### src/rtl/alu_sequencer.sv
// Command front-end for the datapath ALU: accepts a command, sequences the operand loads,
// captures the settled result and flags, then presents them on a response handshake.
module alu_sequencer #(
  parameter int unsigned COUNT_W = 8
) (
  input  logic               clk,
  input  logic               rst_n,
  input  logic               cmd_valid,
  output logic               cmd_ready,
  input  logic [2:0]         cmd_op,
  input  logic [3:0]         cmd_a,
  input  logic [3:0]         cmd_b,
  input  logic               cmd_chain,
  output logic [3:0]         dp_operand_a,
  output logic [3:0]         dp_operand_b,
  output logic [2:0]         dp_alu_op,
  output logic               dp_load_a,
  output logic               dp_load_b,
  input  logic [7:0]         dp_result,
  input  logic               dp_zero,
  input  logic               dp_carry,
  input  logic               dp_overflow,
  output logic               rsp_valid,
  input  logic               rsp_ready,
  output logic [7:0]         rsp_result,
  output logic [2:0]         rsp_flags,
  output logic               busy,
  output logic [COUNT_W-1:0] cmd_count
);

  typedef enum logic [1:0] {StIdle, StLoad, StExec, StResp} state_e;

  state_e             state_q, state_d;
  logic [3:0]         a_q, a_d;
  logic [3:0]         b_q, b_d;
  logic [2:0]         op_q, op_d;
  logic [7:0]         result_q, result_d;
  logic [2:0]         flags_q, flags_d;
  logic [COUNT_W-1:0] count_q, count_d;

  always_ff @(posedge clk or negedge rst_n) begin
    if (!rst_n) begin
      state_q  <= StIdle;
      a_q      <= '0;
      b_q      <= '0;
      op_q     <= '0;
      result_q <= '0;
      flags_q  <= '0;
      count_q  <= '0;
    end else begin
      state_q  <= state_d;
      a_q      <= a_d;
      b_q      <= b_d;
      op_q     <= op_d;
      result_q <= result_d;
      flags_q  <= flags_d;
      count_q  <= count_d;
    end
  end

  always_comb begin
    state_d  = state_q;
    a_d      = a_q;
    b_d      = b_q;
    op_d     = op_q;
    result_d = result_q;
    flags_d  = flags_q;
    count_d  = count_q;
    unique case (state_q)
      StIdle: begin
        if (cmd_valid) begin
          // Chain source is the last captured result, cleared by reset.
          a_d     = cmd_chain ? result_q[3:0] : cmd_a;
          b_d     = cmd_b;
          op_d    = cmd_op;
          state_d = StLoad;
        end
      end
      StLoad: state_d = StExec;
      StExec: begin
        result_d = dp_result;
        flags_d  = {dp_overflow, dp_carry, dp_zero};
        state_d  = StResp;
      end
      StResp: begin
        if (rsp_ready) begin
          count_d = count_q + COUNT_W'(1);
          state_d = StIdle;
        end
      end
      default: state_d = StIdle;
    endcase
  end

  // Every output comes straight from a register or a decode of the state.
  assign cmd_ready    = (state_q == StIdle);
  assign busy         = (state_q != StIdle);
  assign dp_load_a    = (state_q == StLoad);
  assign dp_load_b    = (state_q == StLoad);
  assign rsp_valid    = (state_q == StResp);
  assign dp_operand_a = a_q;
  assign dp_operand_b = b_q;
  assign dp_alu_op    = op_q;
  assign rsp_result   = result_q;
  assign rsp_flags    = flags_q;
  assign cmd_count    = count_q;

endmodule

### config.mk
export PLATFORM = ihp-sg13g2
export DESIGN_NAME = alu_sequencer
export DESIGN_NICKNAME = d
export VERILOG_FILES = /design/src/rtl/alu_sequencer.sv
export SDC_FILE = /design/constraint.sdc
export NUM_CORES = 1
export LEC_CHECK = 0
export ABC_AREA = 1
export BUFFER_PORTS_ARGS = -buffer_cell sg13g2_buf_2
export CORE_MARGIN = 22
export CORE_UTILIZATION = 43
export CTS_BUF_LIST = sg13g2_buf_16
export CTS_CLUSTER_DIAMETER = 80
export DETAILED_ROUTE_END_ITERATION = 10
export GPL_ROUTABILITY_DRIVEN = 0
export HOLD_SLACK_MARGIN = 0.15
export PLACE_DENSITY = 0.76
export REMOVE_ABC_BUFFERS = 1
export SETUP_SLACK_MARGIN = 0.3
export SLEW_MARGIN = 25
export SYNTH_ARGS = -nofsm -noshare
export SYNTH_HDL_FRONTEND = slang
export SYNTH_SLANG_ARGS = --single-unit
### constraint.sdc
create_clock -name clk -period 0.8 [get_ports clk]
set_input_delay 0.04 -clock clk [delete_from_list [all_inputs] [get_ports clk]]
set_output_delay 0.04 -clock clk [all_outputs]
set_load 0.01 [all_outputs]
# Yosys cells after proc, flatten, opt, wreduce, memory -nomap -nowiden
# Index checks and enable logic that the tools add are counted.
# W data, S select, Z words.
dict set report totals {
  register_bits 32
  inputBits 27
  out_inout_bits 35
  elab_cells 22
}
dict set report op_classes {
  n_addsub 1
  eq_ne 5
  mux 4
  n_reduce_logical 5
}
# cell n
set ops {}
lappend ops {{$add A8 B1 Y8 const B} 1}
lappend ops {{$pmux W2 S4} 1}
lappend ops {{$reduce_and A2 Y1} 3}
lappend ops {{$eq A2 B2 Y1 const B} 2}
lappend ops {{$mux W2} 2}
lappend ops {{$mux W4} 1}
lappend ops {{$eq A2 B1 Y1 const B} 1}
lappend ops {{$logic_not A2 Y1} 1}
lappend ops {{$ne A2 B1 Y1 const B} 1}
lappend ops {{$ne A2 B2 Y1 const B} 1}
lappend ops {{$reduce_bool A2 Y1} 1}

# Depth between registers and ports, before layout
# Gate-level depths: netlist of the first run.
dict set report logic_depth {
  word_depth 3
  depth_mapped 5
  mapped_depth_nobuf 5
}

# Worst setup path before layout of the first run
# No wires, ideal clock.
dict set report synth_path {
  path_kind {register to register}
  startpoint {register state_q[1]}
  endpoint {register b_q[1] (netlist: dp_operand_b[1])}
  setup_time_ps 118
  t_arrival_ps 682
  required_time_ps 682
  slack_ps 0
  stages_incl_launch_ff 5
  path_buffers 1
  period_less_slack_ps 800
  cell_sequence {dfrbpq_1 -> nor2_2 -> nand2_2 -> buf_8 -> mux2_1}
}
dict set report synth_between {
  elab_chain_cells 2
}
# item line
set synth_rtl {}
lappend synth_rtl {{from (decl)} 33} ;# state_e state_q, state_d;
lappend synth_rtl {{from (signal assigned)} 43} ;# state_q <= StIdle;
lappend synth_rtl {{from (signal assigned)} 51} ;# state_q <= state_d;
lappend synth_rtl {{$logic_not A2 Y1} --}
lappend synth_rtl {{via cmd_ready} 9} ;# output logic cmd_ready,
lappend synth_rtl {{$reduce_and A2 Y1 (no source line)} --}
lappend synth_rtl {{to (signal assigned)} 45} ;# b_q <= '0;
lappend synth_rtl {{to (signal assigned)} 53} ;# b_q <= b_d;
lappend synth_rtl {{to (decl)} 35} ;# logic [3:0] b_q, b_d;
# The timed path passes the listed nets, and every way through them passes these cells.
# A chain may end at the register's enable or synchronous reset.

# Worst setup path after layout of the first run
dict set report layout_path {
  startpoint {register state_q[0]}
  endpoint {register count_q[2] (netlist: cmd_count[2])}
}
dict set report layout_between {
  elab_chain_cells 2
}
# item line
set layout_rtl {}
lappend layout_rtl {{$eq A2 B2 Y1} 69} ;# unique case (state_q)
lappend layout_rtl {{$reduce_and A2 Y1 (no source line)} --}
lappend layout_rtl {{to (signal assigned)} 57} ;# count_q <= count_d;
lappend layout_rtl {{to (decl)} 39} ;# logic [COUNT_W-1:0] count_q, count_d;
# No other way between the ends.

==> metrics.md, run 1 <==
| Metric | Value |
|---|---|
| Area growth from synthesis to final layout | `66.6%` |
| Global-route usage over all layers | `under 10%` |
| Worst flop-to-flop path startpoint | `state_q[0]$_DFFE_PN0P_` |
| Initial core utilization | `between 40 and 50%` |
| Total power of the final layout | `approximately 8.8 mW` |
| Mapped Area | `0.00244 mm²` |
| Crit start category | `flop` |
| Fin crit period | `between 0.8 and 0.9 ns` |
| Failing checks | `negative setup slack` |
| Synthesis Warnings | `1` |
| Flop-to-flop setup slack | `-0.08 ns` |
| Fin worst setup slack | `-0.0790 ns` |
| Average wire per standard cell | `approximately 30 µm` |
| Nets | `249` |
| Largest net degree at the start of global routing | `9` |
| RSZ-0062 raised after global routing | `true` |
| Post-DR vias/cell | `approximately 5.5` |
| Clock latency on the worst-skew pair | `approximately 0.15 ns` |
| Antenna violations before repair | `0` |
| Die footprint | `about 0.014 mm²` |
| Std cell rows | `19` |
| Top cell type's share of synthesized area | `64.2%` |
| Ports | `62` |
| Count of routing violations after the opening detailed-route iteration | `75` |
| Max-fanout violation count | `0` |
| Total inserted antenna cells | `0` |
| Clock transition time at the flip-flop clock pins of the worst setup and hold paths | `~0.02 ns` |
| Level count of the clock H-tree | `3` |
| End of the worst register-to-register path | `cmd_count[2]$_DFFE_PN0P_` |
| Worst vdd ir | `between 20 and 25 mV` |
| Fraction of the core area covered by cells at the end of the flow | `around three quarters` |
| Pre-CTS setup slack | `-0.0791 ns` |
| Count of nets left with antenna violations after detail routing | `0` |
| Worst rel slew slack | `approximately nine tenths` |
| Kind of cell adding the most delay to the critical path | `simple AND/OR/NAND/NOR gates` |
| Cell count of the worst reg-to-reg path | `6` |
| Root Buffer Master | `sg13g2_buf_16` |
| List of most frequent post-synthesis cells | `sg13g2_dfrbpq_1, sg13g2_mux2_1, sg13g2_nand2_1` |
| Critical-path maximum fanout | `6` |
| Total number of vias | `about 1200` |
| Global-route wire length before repair | `just over 9000 µm` |
| Number of storage elements in the synthesis netlist | `32` |
| Achievable clock frequency | `roughly 1100 MHz` |
| Worst hold path type | `primary input to flop` |
| Most instantiated library cell after synthesis | `sg13g2_dfrbpq_1` |
| Setup violators final | `17` |
| Final critical-path share of the clock period | `110%` |
| Hold path cells | `2` |
| Crit-path max cell delay | `~0.2 ns` |
| CTS sink cnt | `32` |
| Remaining DRCs | `0` |
| Data required time of the critical path | `roughly 0.82 ns` |
| Synth Instances | `111` |
| Cell type with the largest total area after synthesis | `sg13g2_dfrbpq_1` |
| Slowest cell on the critical path | `sg13g2_dfrbpq_2` |
| Die width | `between 100 and 150 µm` |
| Number of detailed-route iterations in the first pass | `4` |
| Ratio of cells with drive above 1 in the final layout | `about three fifths` |
| Critical Path Sink Type | `flop` |
| Post-detail-place hpwl | `4450 µm` |
| Input/output buffers | `~60` |
| Maxcap violations | `0` |
| TritonCTS clock tree | `built` |
| Final wirelength | `roughly 6600 µm` |
| Data arrival time of the critical path | `about 0.90 ns` |
| TritonCTS buffer count | `9` |
| Min-delay src | `dp_zero` |
| Leak | `132 nW` |
| Post-Route Hold Slack | `just under 0.08 ns` |
| Area of the core | `~0.0054 mm²` |
| Worst path bufs/invs | `2` |
| Dominant synthesized flop cell | `sg13g2_dfrbpq_1` |
| Synth top area cells | `sg13g2_dfrbpq_1, sg13g2_mux2_1, sg13g2_mux2_2, sg13g2_nand2_1, sg13g2_o21ai_1` |
| Count of different cell masters after synthesis | `20` |
| Final hold violations | `0` |
| Worst-margin pin slew | `between 0.2 and 0.25 ns` |
| Share of synthesized area occupied by flip-flops and latches | `between 60% and 70%` |
| Chain of cells forming the critical path | `nand2_2 > nor2_2 > buf_1 > inv_2 > nor2_2 > xnor2_1` |
| Endpoint of the worst hold path | `rsp_flags[0]$_DFFE_PN0P_` |
| WS Path Type | `flop to flop` |
| Vertical extent of the die | `roughly 120 µm` |
| Max-slew violation count | `0` |
| Outcome | `finished with violations` |
| Clock Tree Buf Depth | `2` |
| Final clock skew | `about 0.0015 ns` |
| Post-Syn Area per Cell | `between 20 and 25 µm²` |
| Cell area power density | `between 2000 and 2500 mW/mm²` |
| Total number of tap cells | `0` |
| Sum of overflow across all layers after global routing | `0` |
| Via count of the first global-routing pass | `1190` |
| Most repeated library cell on the critical path | `sg13g2_nor2_2` |
==> layout by cell type, fill, tap and decap left out <==
master,Yosys,routed
sg13g2_buf_2,1,59
sg13g2_inv_1,10,5
sg13g2_buf_8,1,15
sg13g2_inv_2,0,3
sg13g2_nand2b_1,4,4
sg13g2_nor2_2,3,6
sg13g2_dfrbpq_1,32,10
sg13g2_o21ai_1,10,10
sg13g2_mux2_1,13,13
sg13g2_buf_1,1,28
sg13g2_a21oi_2,0,2
sg13g2_xor2_1,1,1
sg13g2_buf_16,0,10
sg13g2_mux2_2,5,5
sg13g2_inv_8,0,1
sg13g2_xnor2_1,4,4
sg13g2_nand3_1,2,2
sg13g2_nand4_1,2,2
sg13g2_nand2_2,1,7
sg13g2_inv_4,0,1
sg13g2_nor3_2,0,2
sg13g2_nand2_1,13,7
sg13g2_nor2b_1,1,1
sg13g2_dfrbpq_2,0,22
==> state kept, by name (all words and copies together), names as in the netlist <==
signal	flops
rsp_result	8
dp_operand_b	4
cmd_count	8
rsp_flags	3
dp_operand_a	4
state_q	2
dp_alu_op	3
==> how the worst max path moves through the flow <==
stage,to,cells after the start,startpoint,slack (ns)
5_1_grt,cmd_count[2]$_DFFE_PN0P_,6,state_q[0]$_DFFE_PN0P_,-0.13
3_3_place_gp,rsp_result[1]$_DFFE_PN0P_,4,state_q[0]$_DFFE_PN0P_,-0.003
2_1_floorplan,dp_alu_op[0]$_DFFE_PN0P_,3,state_q[1]$_DFFE_PN0P_,-0.02
3_5_place_dp,cmd_count[5]$_DFFE_PN0P_,4,cmd_count[0]$_DFFE_PN0P_,-0.08
6_report,cmd_count[2]$_DFFE_PN0P_,6,state_q[0]$_DFFE_PN0P_,-0.08
4_1_cts,cmd_count[6]$_DFFE_PN0P_,5,cmd_count[0]$_DFFE_PN0P_,-0.02
==> kinds of logic after synthesis <==
kind of cell,share of synthesized area [%]
AOI/OAI and AO/OA,4.46
xor gates and xnor gates,2.97
buffers and inverters,3.86
DFF,64.2
muxes,13.7
and+or+nand+nor,10.8
==> cell type report <==
class / instances / area [µm²]
Clock buffer: 9 / 408
Fill cell: 198 / 1310
Timing Repair Buffer: 103 / 1140
Inverter: 10 / 78.0
Multi-Input combinational cell: 66 / 838
Sequential cell: 32 / 1610
==> through the flow <==
stage	cell area (µm²)	TNS, ns	std cells
2_1_floorplan	2400	-0.195	108
3_3_place_gp	3120	-0.00568	188
3_5_place_dp	3120	-0.339	188
4_1_cts	3870	-0.0267	210
5_1_grt	4070	-1.46	220
6_report	4070	-0.704	220
==> per-layer routing <==
layer   GRT usage [%]  wire [µm]  vias to the layer above
Metal1              -          -                      615
Metal2           18.5       4380                      567
Metal3           7.49       2150                       22
Metal4              0         99                        0
Metal5              0          0                        -
==> power by group <==
part           internal, mW  switching (mW)
combinational          1.75            1.23
sequential             3.30           0.329
clock                  1.63           0.555
==> repair_timing <==
item / CTS / global route
endpoints found under the hold margin: 28 / 27
pin swaps: 12 / 10
resized for setup: 41 / 28
setup buffers: 13 / 10
setup endpoints to repair: 45 / 56
No activity file was read; power rests on OpenSTA's default activity.
==> run 2, diff against run 1 <==
--- a/config.mk
+++ b/config.mk
@@ -6,7 +6,7 @@
 export NUM_CORES = 1
 export LEC_CHECK = 0
 export ABC_AREA = 1
-export BUFFER_PORTS_ARGS = -buffer_cell sg13g2_buf_2
+export BUFFER_PORTS_ARGS = -buffer_cell sg13g2_buf_4
 export CORE_MARGIN = 22
 export CORE_UTILIZATION = 43
 export CTS_BUF_LIST = sg13g2_buf_16
==> run 2 against run 1 <==
Compared with the run above:
- the flow still finishes with violations (negative setup slack)
- fmax is 0.11% lower
- clock-buffer cell count unchanged
- register-to-register slack barely moved
- final area increased by 10%
- flip-flop and latch count unchanged
- core utilization up 7.6 points
- die area did not move
- critical endpoint is now cmd_count[5]$_DFFE_PN0P_
==> metrics.md, run 2 (same netlist as run 1, synthesis figures left out) <==
| Metric | Value |
|---|---|
| Outcome | `finished with violations (unchanged)` |
| Failing checks | `negative setup slack (unchanged)` |
| Achievable clock frequency | `1140 MHz (about the same)` |
| Largest net degree at the start of global routing | `9 (unchanged)` |
| Max-slew violation count | `0 (unchanged)` |
| Clock latency on the worst-skew pair | `0.16 ns (was 0.15 ns)` |
| Die footprint | `0.0142 mm² (unchanged)` |
| Slowest cell on the critical path | `sg13g2_dfrbpq_2 (unchanged)` |
| Ports | `62 (unchanged)` |
| Standard cell area after detailed placement | `0.00348 mm² (was 0.00312 mm²)` |
| Area of the core | `0.00538 mm² (unchanged)` |
| Maxcap violations | `0 (unchanged)` |
| Accumulated negative setup slack | `-0.453 ns (was -0.704 ns)` |
| Initial core utilization | `45.4% (unchanged)` |
| Average wire per standard cell | `31.1 µm (was 30.1 µm)` |
| CTS sink cnt | `32 (unchanged)` |
| Worst-margin pin slew | `0.237 ns (was 0.235 ns)` |
| Commonest non-fill, non-tap cells in the layout | `sg13g2_buf_4, sg13g2_buf_8, sg13g2_dfrbpq_2, sg13g2_buf_1, sg13g2_mux2_1 (was sg13g2_buf_2, sg13g2_buf_1, sg13g2_dfrbpq_2, sg13g2_buf_8, sg13g2_mux2_1)` |
| Total power of the final layout | `9.51 mW (was 8.79 mW)` |
| Final wirelength | `6910 µm (was 6630 µm)` |
| Ratio of cells with drive above 1 in the final layout | `62.6% (was 60.5%)` |
| Final std cell area, no fill | `0.00448 mm² (was 0.00407 mm²)` |
| Number of detailed-route iterations in the first pass | `4 (unchanged)` |
| Die width | `119 µm (unchanged)` |
| RSZ-0062 raised after global routing | `true (unchanged)` |
| Setup violators final | `18 (was 17)` |
| Std cell rows | `19 (unchanged)` |
| Filler cells | `157 (was 198)` |
| Nets | `251 (was 249)` |
| Vertical extent of the die | `119 µm (unchanged)` |
| Global-route usage over all layers | `6.51% (was 6.14%)` |
| Data arrival time of the critical path | `0.92 ns (was 0.90 ns)` |
| Chain of cells forming the critical path | `nand3_1 > nor3_2 > nand2_1 > xnor2_1 (was nand2_2 > nor2_2 > buf_1 > inv_2 > nor2_2 > xnor2_1)` |
| Fin worst setup slack | `-0.0800 ns (was -0.0790 ns)` |
| Total inserted antenna cells | `0 (unchanged)` |
| Input/output buffers | `61 (unchanged)` |
| Clock transition time at the flip-flop clock pins of the worst setup and hold paths | `0.02 ns (about the same)` |
| Count of nets left with antenna violations after detail routing | `0 (unchanged)` |
| Global-route wire length before repair | `9580 µm (was 9080 µm)` |
| TritonCTS buffer count | `9 (unchanged)` |
| Critical-path maximum fanout | `4 (was 6)` |
| Level count of the clock H-tree | `3 (unchanged)` |
| Area growth from synthesis to final layout | `83.4% (was 66.6%)` |
| TritonCTS clock tree | `built (unchanged)` |
| Antenna violations before repair | `0 (unchanged)` |
| Worst hold path type | `primary input to flop (unchanged)` |
| Root Buffer Master | `sg13g2_buf_16 (unchanged)` |
| Clock Tree Buf Depth | `2 (unchanged)` |
| Crit-path max cell delay | `0.20 ns (about the same)` |
| Data required time of the critical path | `0.84 ns (was 0.82 ns)` |
| Remaining DRCs | `0 (unchanged)` |
| Worst vdd ir | `24.0 mV (was 20.0 mV)` |
| WS Path Type | `flop to flop (unchanged)` |
| Crit start category | `flop (unchanged)` |
| Final clock skew | `0.00213 ns (was 0.00155 ns)` |
| Leak | `121 nW (was 132 nW)` |
| Via count of the first global-routing pass | `1242 (was 1190)` |
| Fin crit period | `0.880 ns (was 0.879 ns)` |
| Cell area power density | `2120 mW/mm² (was 2160 mW/mm²)` |
| Post-DR vias/cell | `5.52 (was 5.47)` |
| Final critical-path share of the clock period | `110% (about the same)` |
| Critical Path Sink Type | `flop (unchanged)` |
| Kind of cell adding the most delay to the critical path | `simple AND/OR/NAND/NOR gates (unchanged)` |
| Total number of tap cells | `0 (unchanged)` |
| Worst rel slew slack | `90.5% (was 90.6%)` |
| Final hold violations | `0 (unchanged)` |
| Commonest non-fill, non-tap cell in the layout | `sg13g2_buf_4 (was sg13g2_buf_2)` |
| Post-detail-place hpwl | `4870 µm (was 4450 µm)` |
| Worst path bufs/invs | `0 (was 2)` |
| Count of routing violations after the opening detailed-route iteration | `137 (was 75)` |
| Sum of overflow across all layers after global routing | `0 (unchanged)` |
| Max-fanout violation count | `0 (unchanged)` |
| Total number of vias | `1226 (was 1204)` |
[run 2: cell count changes in the layout (fill, tap and decap cells not counted), moves of 2 or more]
cell	change
sg13g2_dfrbpq_2	+5
sg13g2_buf_1	-3
sg13g2_buf_4	+37
sg13g2_inv_4	+2
sg13g2_nand2_2	-2
sg13g2_nand2_1	+2
sg13g2_buf_2	-47
sg13g2_buf_8	+16
sg13g2_dfrbpq_1	-5
[run 2: worst paths after layout]
kind                       slack [ns]                          end                      from  cells past startpoint
setup reg to reg                -0.08     cmd_count[5]$_DFFE_PN0P_  cmd_count[1]$_DFFE_PN0P_                      4
hold / removal                   0.08     rsp_flags[1]$_DFFE_PN0P_                  dp_carry                      2
max in group asynchronous        0.40  dp_operand_a[3]$_DFFE_PN0P_                     rst_n                      2
min in group asynchronous        0.09     cmd_count[7]$_DFFE_PN0P_                     rst_n                      1
setup / recovery                -0.08     cmd_count[5]$_DFFE_PN0P_  cmd_count[1]$_DFFE_PN0P_                      4
hold reg to reg                  0.29     cmd_count[7]$_DFFE_PN0P_  cmd_count[7]$_DFFE_PN0P_                      1
[run 2: final cells by class]
class | instances | area [µm²] | share of cell area [%]
sequential | 32 | 1620 | 36.1
clock buffer | 9 | 408 | 9.11
inverter | 10 | 74.4 | 1.66
multi-input combinational | 66 | 822 | 18.3
timing repair buffer | 105 | 1560 | 34.8
[run 2: timing repair]
action / CTS / global route
setup buffers: 14 / 6
hold endpoints to repair: 26 / 24
gates resized for setup: 49 / 40
pin swaps: 17 / 10
setup endpoints to repair: 49 / 65
[run 2: stage by stage]
stage               setup WS (ns)  hold slack, ns  utilization [%]  instances
floorplan                 -0.0166           0.137                -        108
global placement         -0.00805           0.235             64.7        193
detailed placement         -0.101           0.237             64.7        193
CTS                       -0.0317          0.0697             78.7        216
global route               -0.129          0.0556             83.3        222
finish                    -0.0800          0.0756             83.3        222
[run 2: report_power, final]
group	internal, mW	switching [mW]
clock network	1.63	0.551
registers	3.32	0.389
logic	2.37	1.25
[run 2: worst register-to-register path: stages, from the launching register on]
cell	delay, ns
sg13g2_dfrbpq_2	0.20
sg13g2_nand3_1	0.16
sg13g2_nor3_2	0.17
sg13g2_nand2_1	0.12
sg13g2_xnor2_1	0.11
[run 2: layer usage]
layer   share of wire, %  vias to the layer above  global-route usage [%]  wire length [µm]
Metal5                 0                        -                       0                 0
Metal4               3.9                        0                       0               269
Metal3                31                       39                    7.41              2130
Metal2                65                      568                    20.4              4500
Metal1                 -                      619                       -                 -
==> run 3, diff against run 2 <==
--- a/config.mk
+++ b/config.mk
@@ -17,6 +17,7 @@
 export PLACE_DENSITY = 0.76
 export REMOVE_ABC_BUFFERS = 1
 export SETUP_SLACK_MARGIN = 0.3
+export SKIP_LAST_GASP = 1
 export SLEW_MARGIN = 25
 export SYNTH_ARGS = -nofsm -noshare
 export SYNTH_HDL_FRONTEND = slang
==> run 3 against run 2 <==
Compared with the run above:
- the run still ends with negative setup slack unresolved
- die area unchanged
- hold slack about the same
- sequential power is essentially flat
- flip-flop and latch count did not move
- via count grew 2.4%
- wire length is 3.0% higher
- clock-buffer cell count unchanged
- final area decreased by 2.2%
- fmax grew 1.1%
- largest power group unchanged
- highest routed layer unchanged
==> metrics.md, run 3 (same netlist as run 1, synthesis figures left out) <==
| Metric | Value |
|---|---|
| Clock Tree Buf Depth | `2 (unchanged)` |
| Fin worst setup slack | `-0.0702 ns (was -0.0800 ns)` |
| Ports | `62 (unchanged)` |
| Maxcap violations | `0 (unchanged)` |
| Clock transition time at the flip-flop clock pins of the worst setup and hold paths | `0.02 ns (about the same)` |
| WS Path Type | `flop to flop (unchanged)` |
| Initial core utilization | `45.4% (unchanged)` |
| Final wirelength | `7120 µm (was 6910 µm)` |
| Area growth from synthesis to final layout | `79.3% (was 83.4%)` |
| Worst path bufs/invs | `1 (was 0)` |
| WL Metal2 | `4590 µm (was 4500 µm)` |
| Worst hold path type | `primary input to flop (unchanged)` |
| Data arrival time of the critical path | `0.91 ns (was 0.92 ns)` |
| Commonest non-fill, non-tap cells in the layout | `sg13g2_buf_4, sg13g2_dfrbpq_2, sg13g2_buf_1, sg13g2_buf_8, sg13g2_mux2_1 (was sg13g2_buf_4, sg13g2_buf_8, sg13g2_dfrbpq_2, sg13g2_buf_1, sg13g2_mux2_1)` |
| Vertical extent of the die | `119 µm (unchanged)` |
| Number of detailed-route iterations in the first pass | `4 (unchanged)` |
| Chain of cells forming the critical path | `nand2_2 > nor2_2 > buf_1 > nand2_1 > xnor2_1 (was nand3_1 > nor3_2 > nand2_1 > xnor2_1)` |
| Std cell rows | `19 (unchanged)` |
| Worst rel slew slack | `90.5% (about the same)` |
| Max-slew violation count | `0 (unchanged)` |
| Worst vdd ir | `13.6 mV (was 24.0 mV)` |
| Final critical-path share of the clock period | `109% (was 110%)` |
| Nets | `250 (was 251)` |
| Achievable clock frequency | `1150 MHz (was 1140 MHz)` |
| Total number of tap cells | `0 (unchanged)` |
| Total number of vias | `1255 (was 1226)` |
| TritonCTS clock tree | `built (unchanged)` |
| Die width | `119 µm (unchanged)` |
| Critical-path maximum fanout | `5 (was 4)` |
| Root Buffer Master | `sg13g2_buf_16 (unchanged)` |
| Global-route wire length before repair | `9730 µm (was 9580 µm)` |
| Total inserted antenna cells | `0 (unchanged)` |
| Data required time of the critical path | `0.84 ns (about the same)` |
| Fin crit period | `0.870 ns (was 0.880 ns)` |
| Cell area power density | `2130 mW/mm² (was 2120 mW/mm²)` |
| TritonCTS buffer count | `9 (unchanged)` |
| Outcome | `finished with violations (unchanged)` |
| Crit start category | `flop (unchanged)` |
| Max-fanout violation count | `0 (unchanged)` |
| Post-DR vias/cell | `5.68 (was 5.52)` |
| Post-detail-place hpwl | `4870 µm (unchanged)` |
| Sum of overflow across all layers after global routing | `0 (unchanged)` |
| Setup violators final | `21 (was 18)` |
| Level count of the clock H-tree | `3 (unchanged)` |
| Count of nets left with antenna violations after detail routing | `0 (unchanged)` |
| Remaining DRCs | `0 (unchanged)` |
| Slowest cell on the critical path | `sg13g2_dfrbpq_2 (unchanged)` |
| Post-Route Hold Slack | `0.0758 ns (was 0.0756 ns)` |
| Final clock skew | `0.00188 ns (was 0.00213 ns)` |
| Worst-margin pin slew | `0.238 ns (was 0.237 ns)` |
| Count of routing violations after the opening detailed-route iteration | `113 (was 137)` |
| Metal4 routed WL | `331 µm (was 269 µm)` |
| Clock latency on the worst-skew pair | `0.16 ns (about the same)` |
| Via count of the first global-routing pass | `1244 (was 1242)` |
| Die footprint | `0.0142 mm² (unchanged)` |
| Failing checks | `negative setup slack (unchanged)` |
| Crit-path max cell delay | `0.21 ns (was 0.20 ns)` |
| Final hold violations | `0 (unchanged)` |
| Ratio of cells with drive above 1 in the final layout | `61.1% (was 62.6%)` |
| Area of the core | `0.00538 mm² (unchanged)` |
| CTS sink cnt | `32 (unchanged)` |
| Average wire per standard cell | `32.2 µm (was 31.1 µm)` |
| Leak | `120 nW (was 121 nW)` |
| Kind of cell adding the most delay to the critical path | `simple AND/OR/NAND/NOR gates (unchanged)` |
| Antenna violations before repair | `0 (unchanged)` |
| Commonest non-fill, non-tap cell in the layout | `sg13g2_buf_4 (unchanged)` |
| RSZ-0062 raised after global routing | `true (unchanged)` |
| Global-route usage over all layers | `6.67% (was 6.51%)` |
| Pre-CTS setup slack | `-0.101 ns (unchanged)` |
| Critical Path Sink Type | `flop (unchanged)` |
| Input/output buffers | `61 (unchanged)` |
| Length of routed Metal3 wiring | `2200 µm (was 2130 µm)` |
| Largest net degree at the start of global routing | `9 (unchanged)` |
-- run 3: cell types whose count changed in the layout (fill, tap and decap cells not counted), sizes merged --
cell,delta
buf,-1
-- run 3: layer usage --
layer / vias to the layer above / share of wire [%] / track usage (%)
Metal1: 618 / - / -
Metal2: 590 / 64 / 20.9
Metal3: 47 / 31 / 7.56
Metal4: 0 / 4.7 / 0
Metal5: - / 0 / 0
-- run 3: timing repair --
action                                  in CTS  in global routing
endpoints found under the setup margin      49                 65
resized for setup                           42                 33
hold endpoints to repair                    26                 24
pin swaps                                   17                 12
setup buffers                               14                  5
-- run 3: path summary, 6_finish.rpt --
check / start / end / slack (ns) / cells after the start
max: state_q[1]$_DFFE_PN0P_ / cmd_count[5]$_DFFE_PN0P_ / -0.07 / 5
min: dp_carry / rsp_flags[1]$_DFFE_PN0P_ / 0.08 / 2
min reg2reg: cmd_count[7]$_DFFE_PN0P_ / cmd_count[7]$_DFFE_PN0P_ / 0.29 / 1
max reg2reg: state_q[1]$_DFFE_PN0P_ / cmd_count[5]$_DFFE_PN0P_ / -0.07 / 5
min in group asynchronous: rst_n / cmd_count[7]$_DFFE_PN0P_ / 0.09 / 1
max in group asynchronous: rst_n / dp_operand_a[1]$_DFFE_PN0P_ / 0.41 / 2
-- run 3: final cells by class --
type / count / area, µm²
timing repair buffer: 104 / 1470
fill: 181 / 998
multi-input combinational: 66 / 822
sequential: 32 / 1610
inverter: 10 / 65.3
clock buffer: 9 / 408
-- run 3: power breakdown --
part	internal, mW	switching, mW	total [mW]
clock	1.63	0.562	2.19
sequential	3.32	0.402	3.72
combinational	2.19	1.22	3.41
-- run 3: through the flow --
step / instances / util (%) / TNS [ns] / cell area [µm²] / power [mW]
global placement: 193 / 64.7 / -0.0160 / 3480 / 5.89
finish: 221 / 81.4 / -0.647 / 4380 / 9.32
global route: 221 / 81.4 / -1.96 / 4380 / 9.65
detailed placement: 193 / 64.7 / -0.588 / 3480 / 6.00
floorplan: 108 / - / -0.195 / 2400 / 4.46
CTS: 216 / 77.7 / -0.0720 / 4180 / 8.73
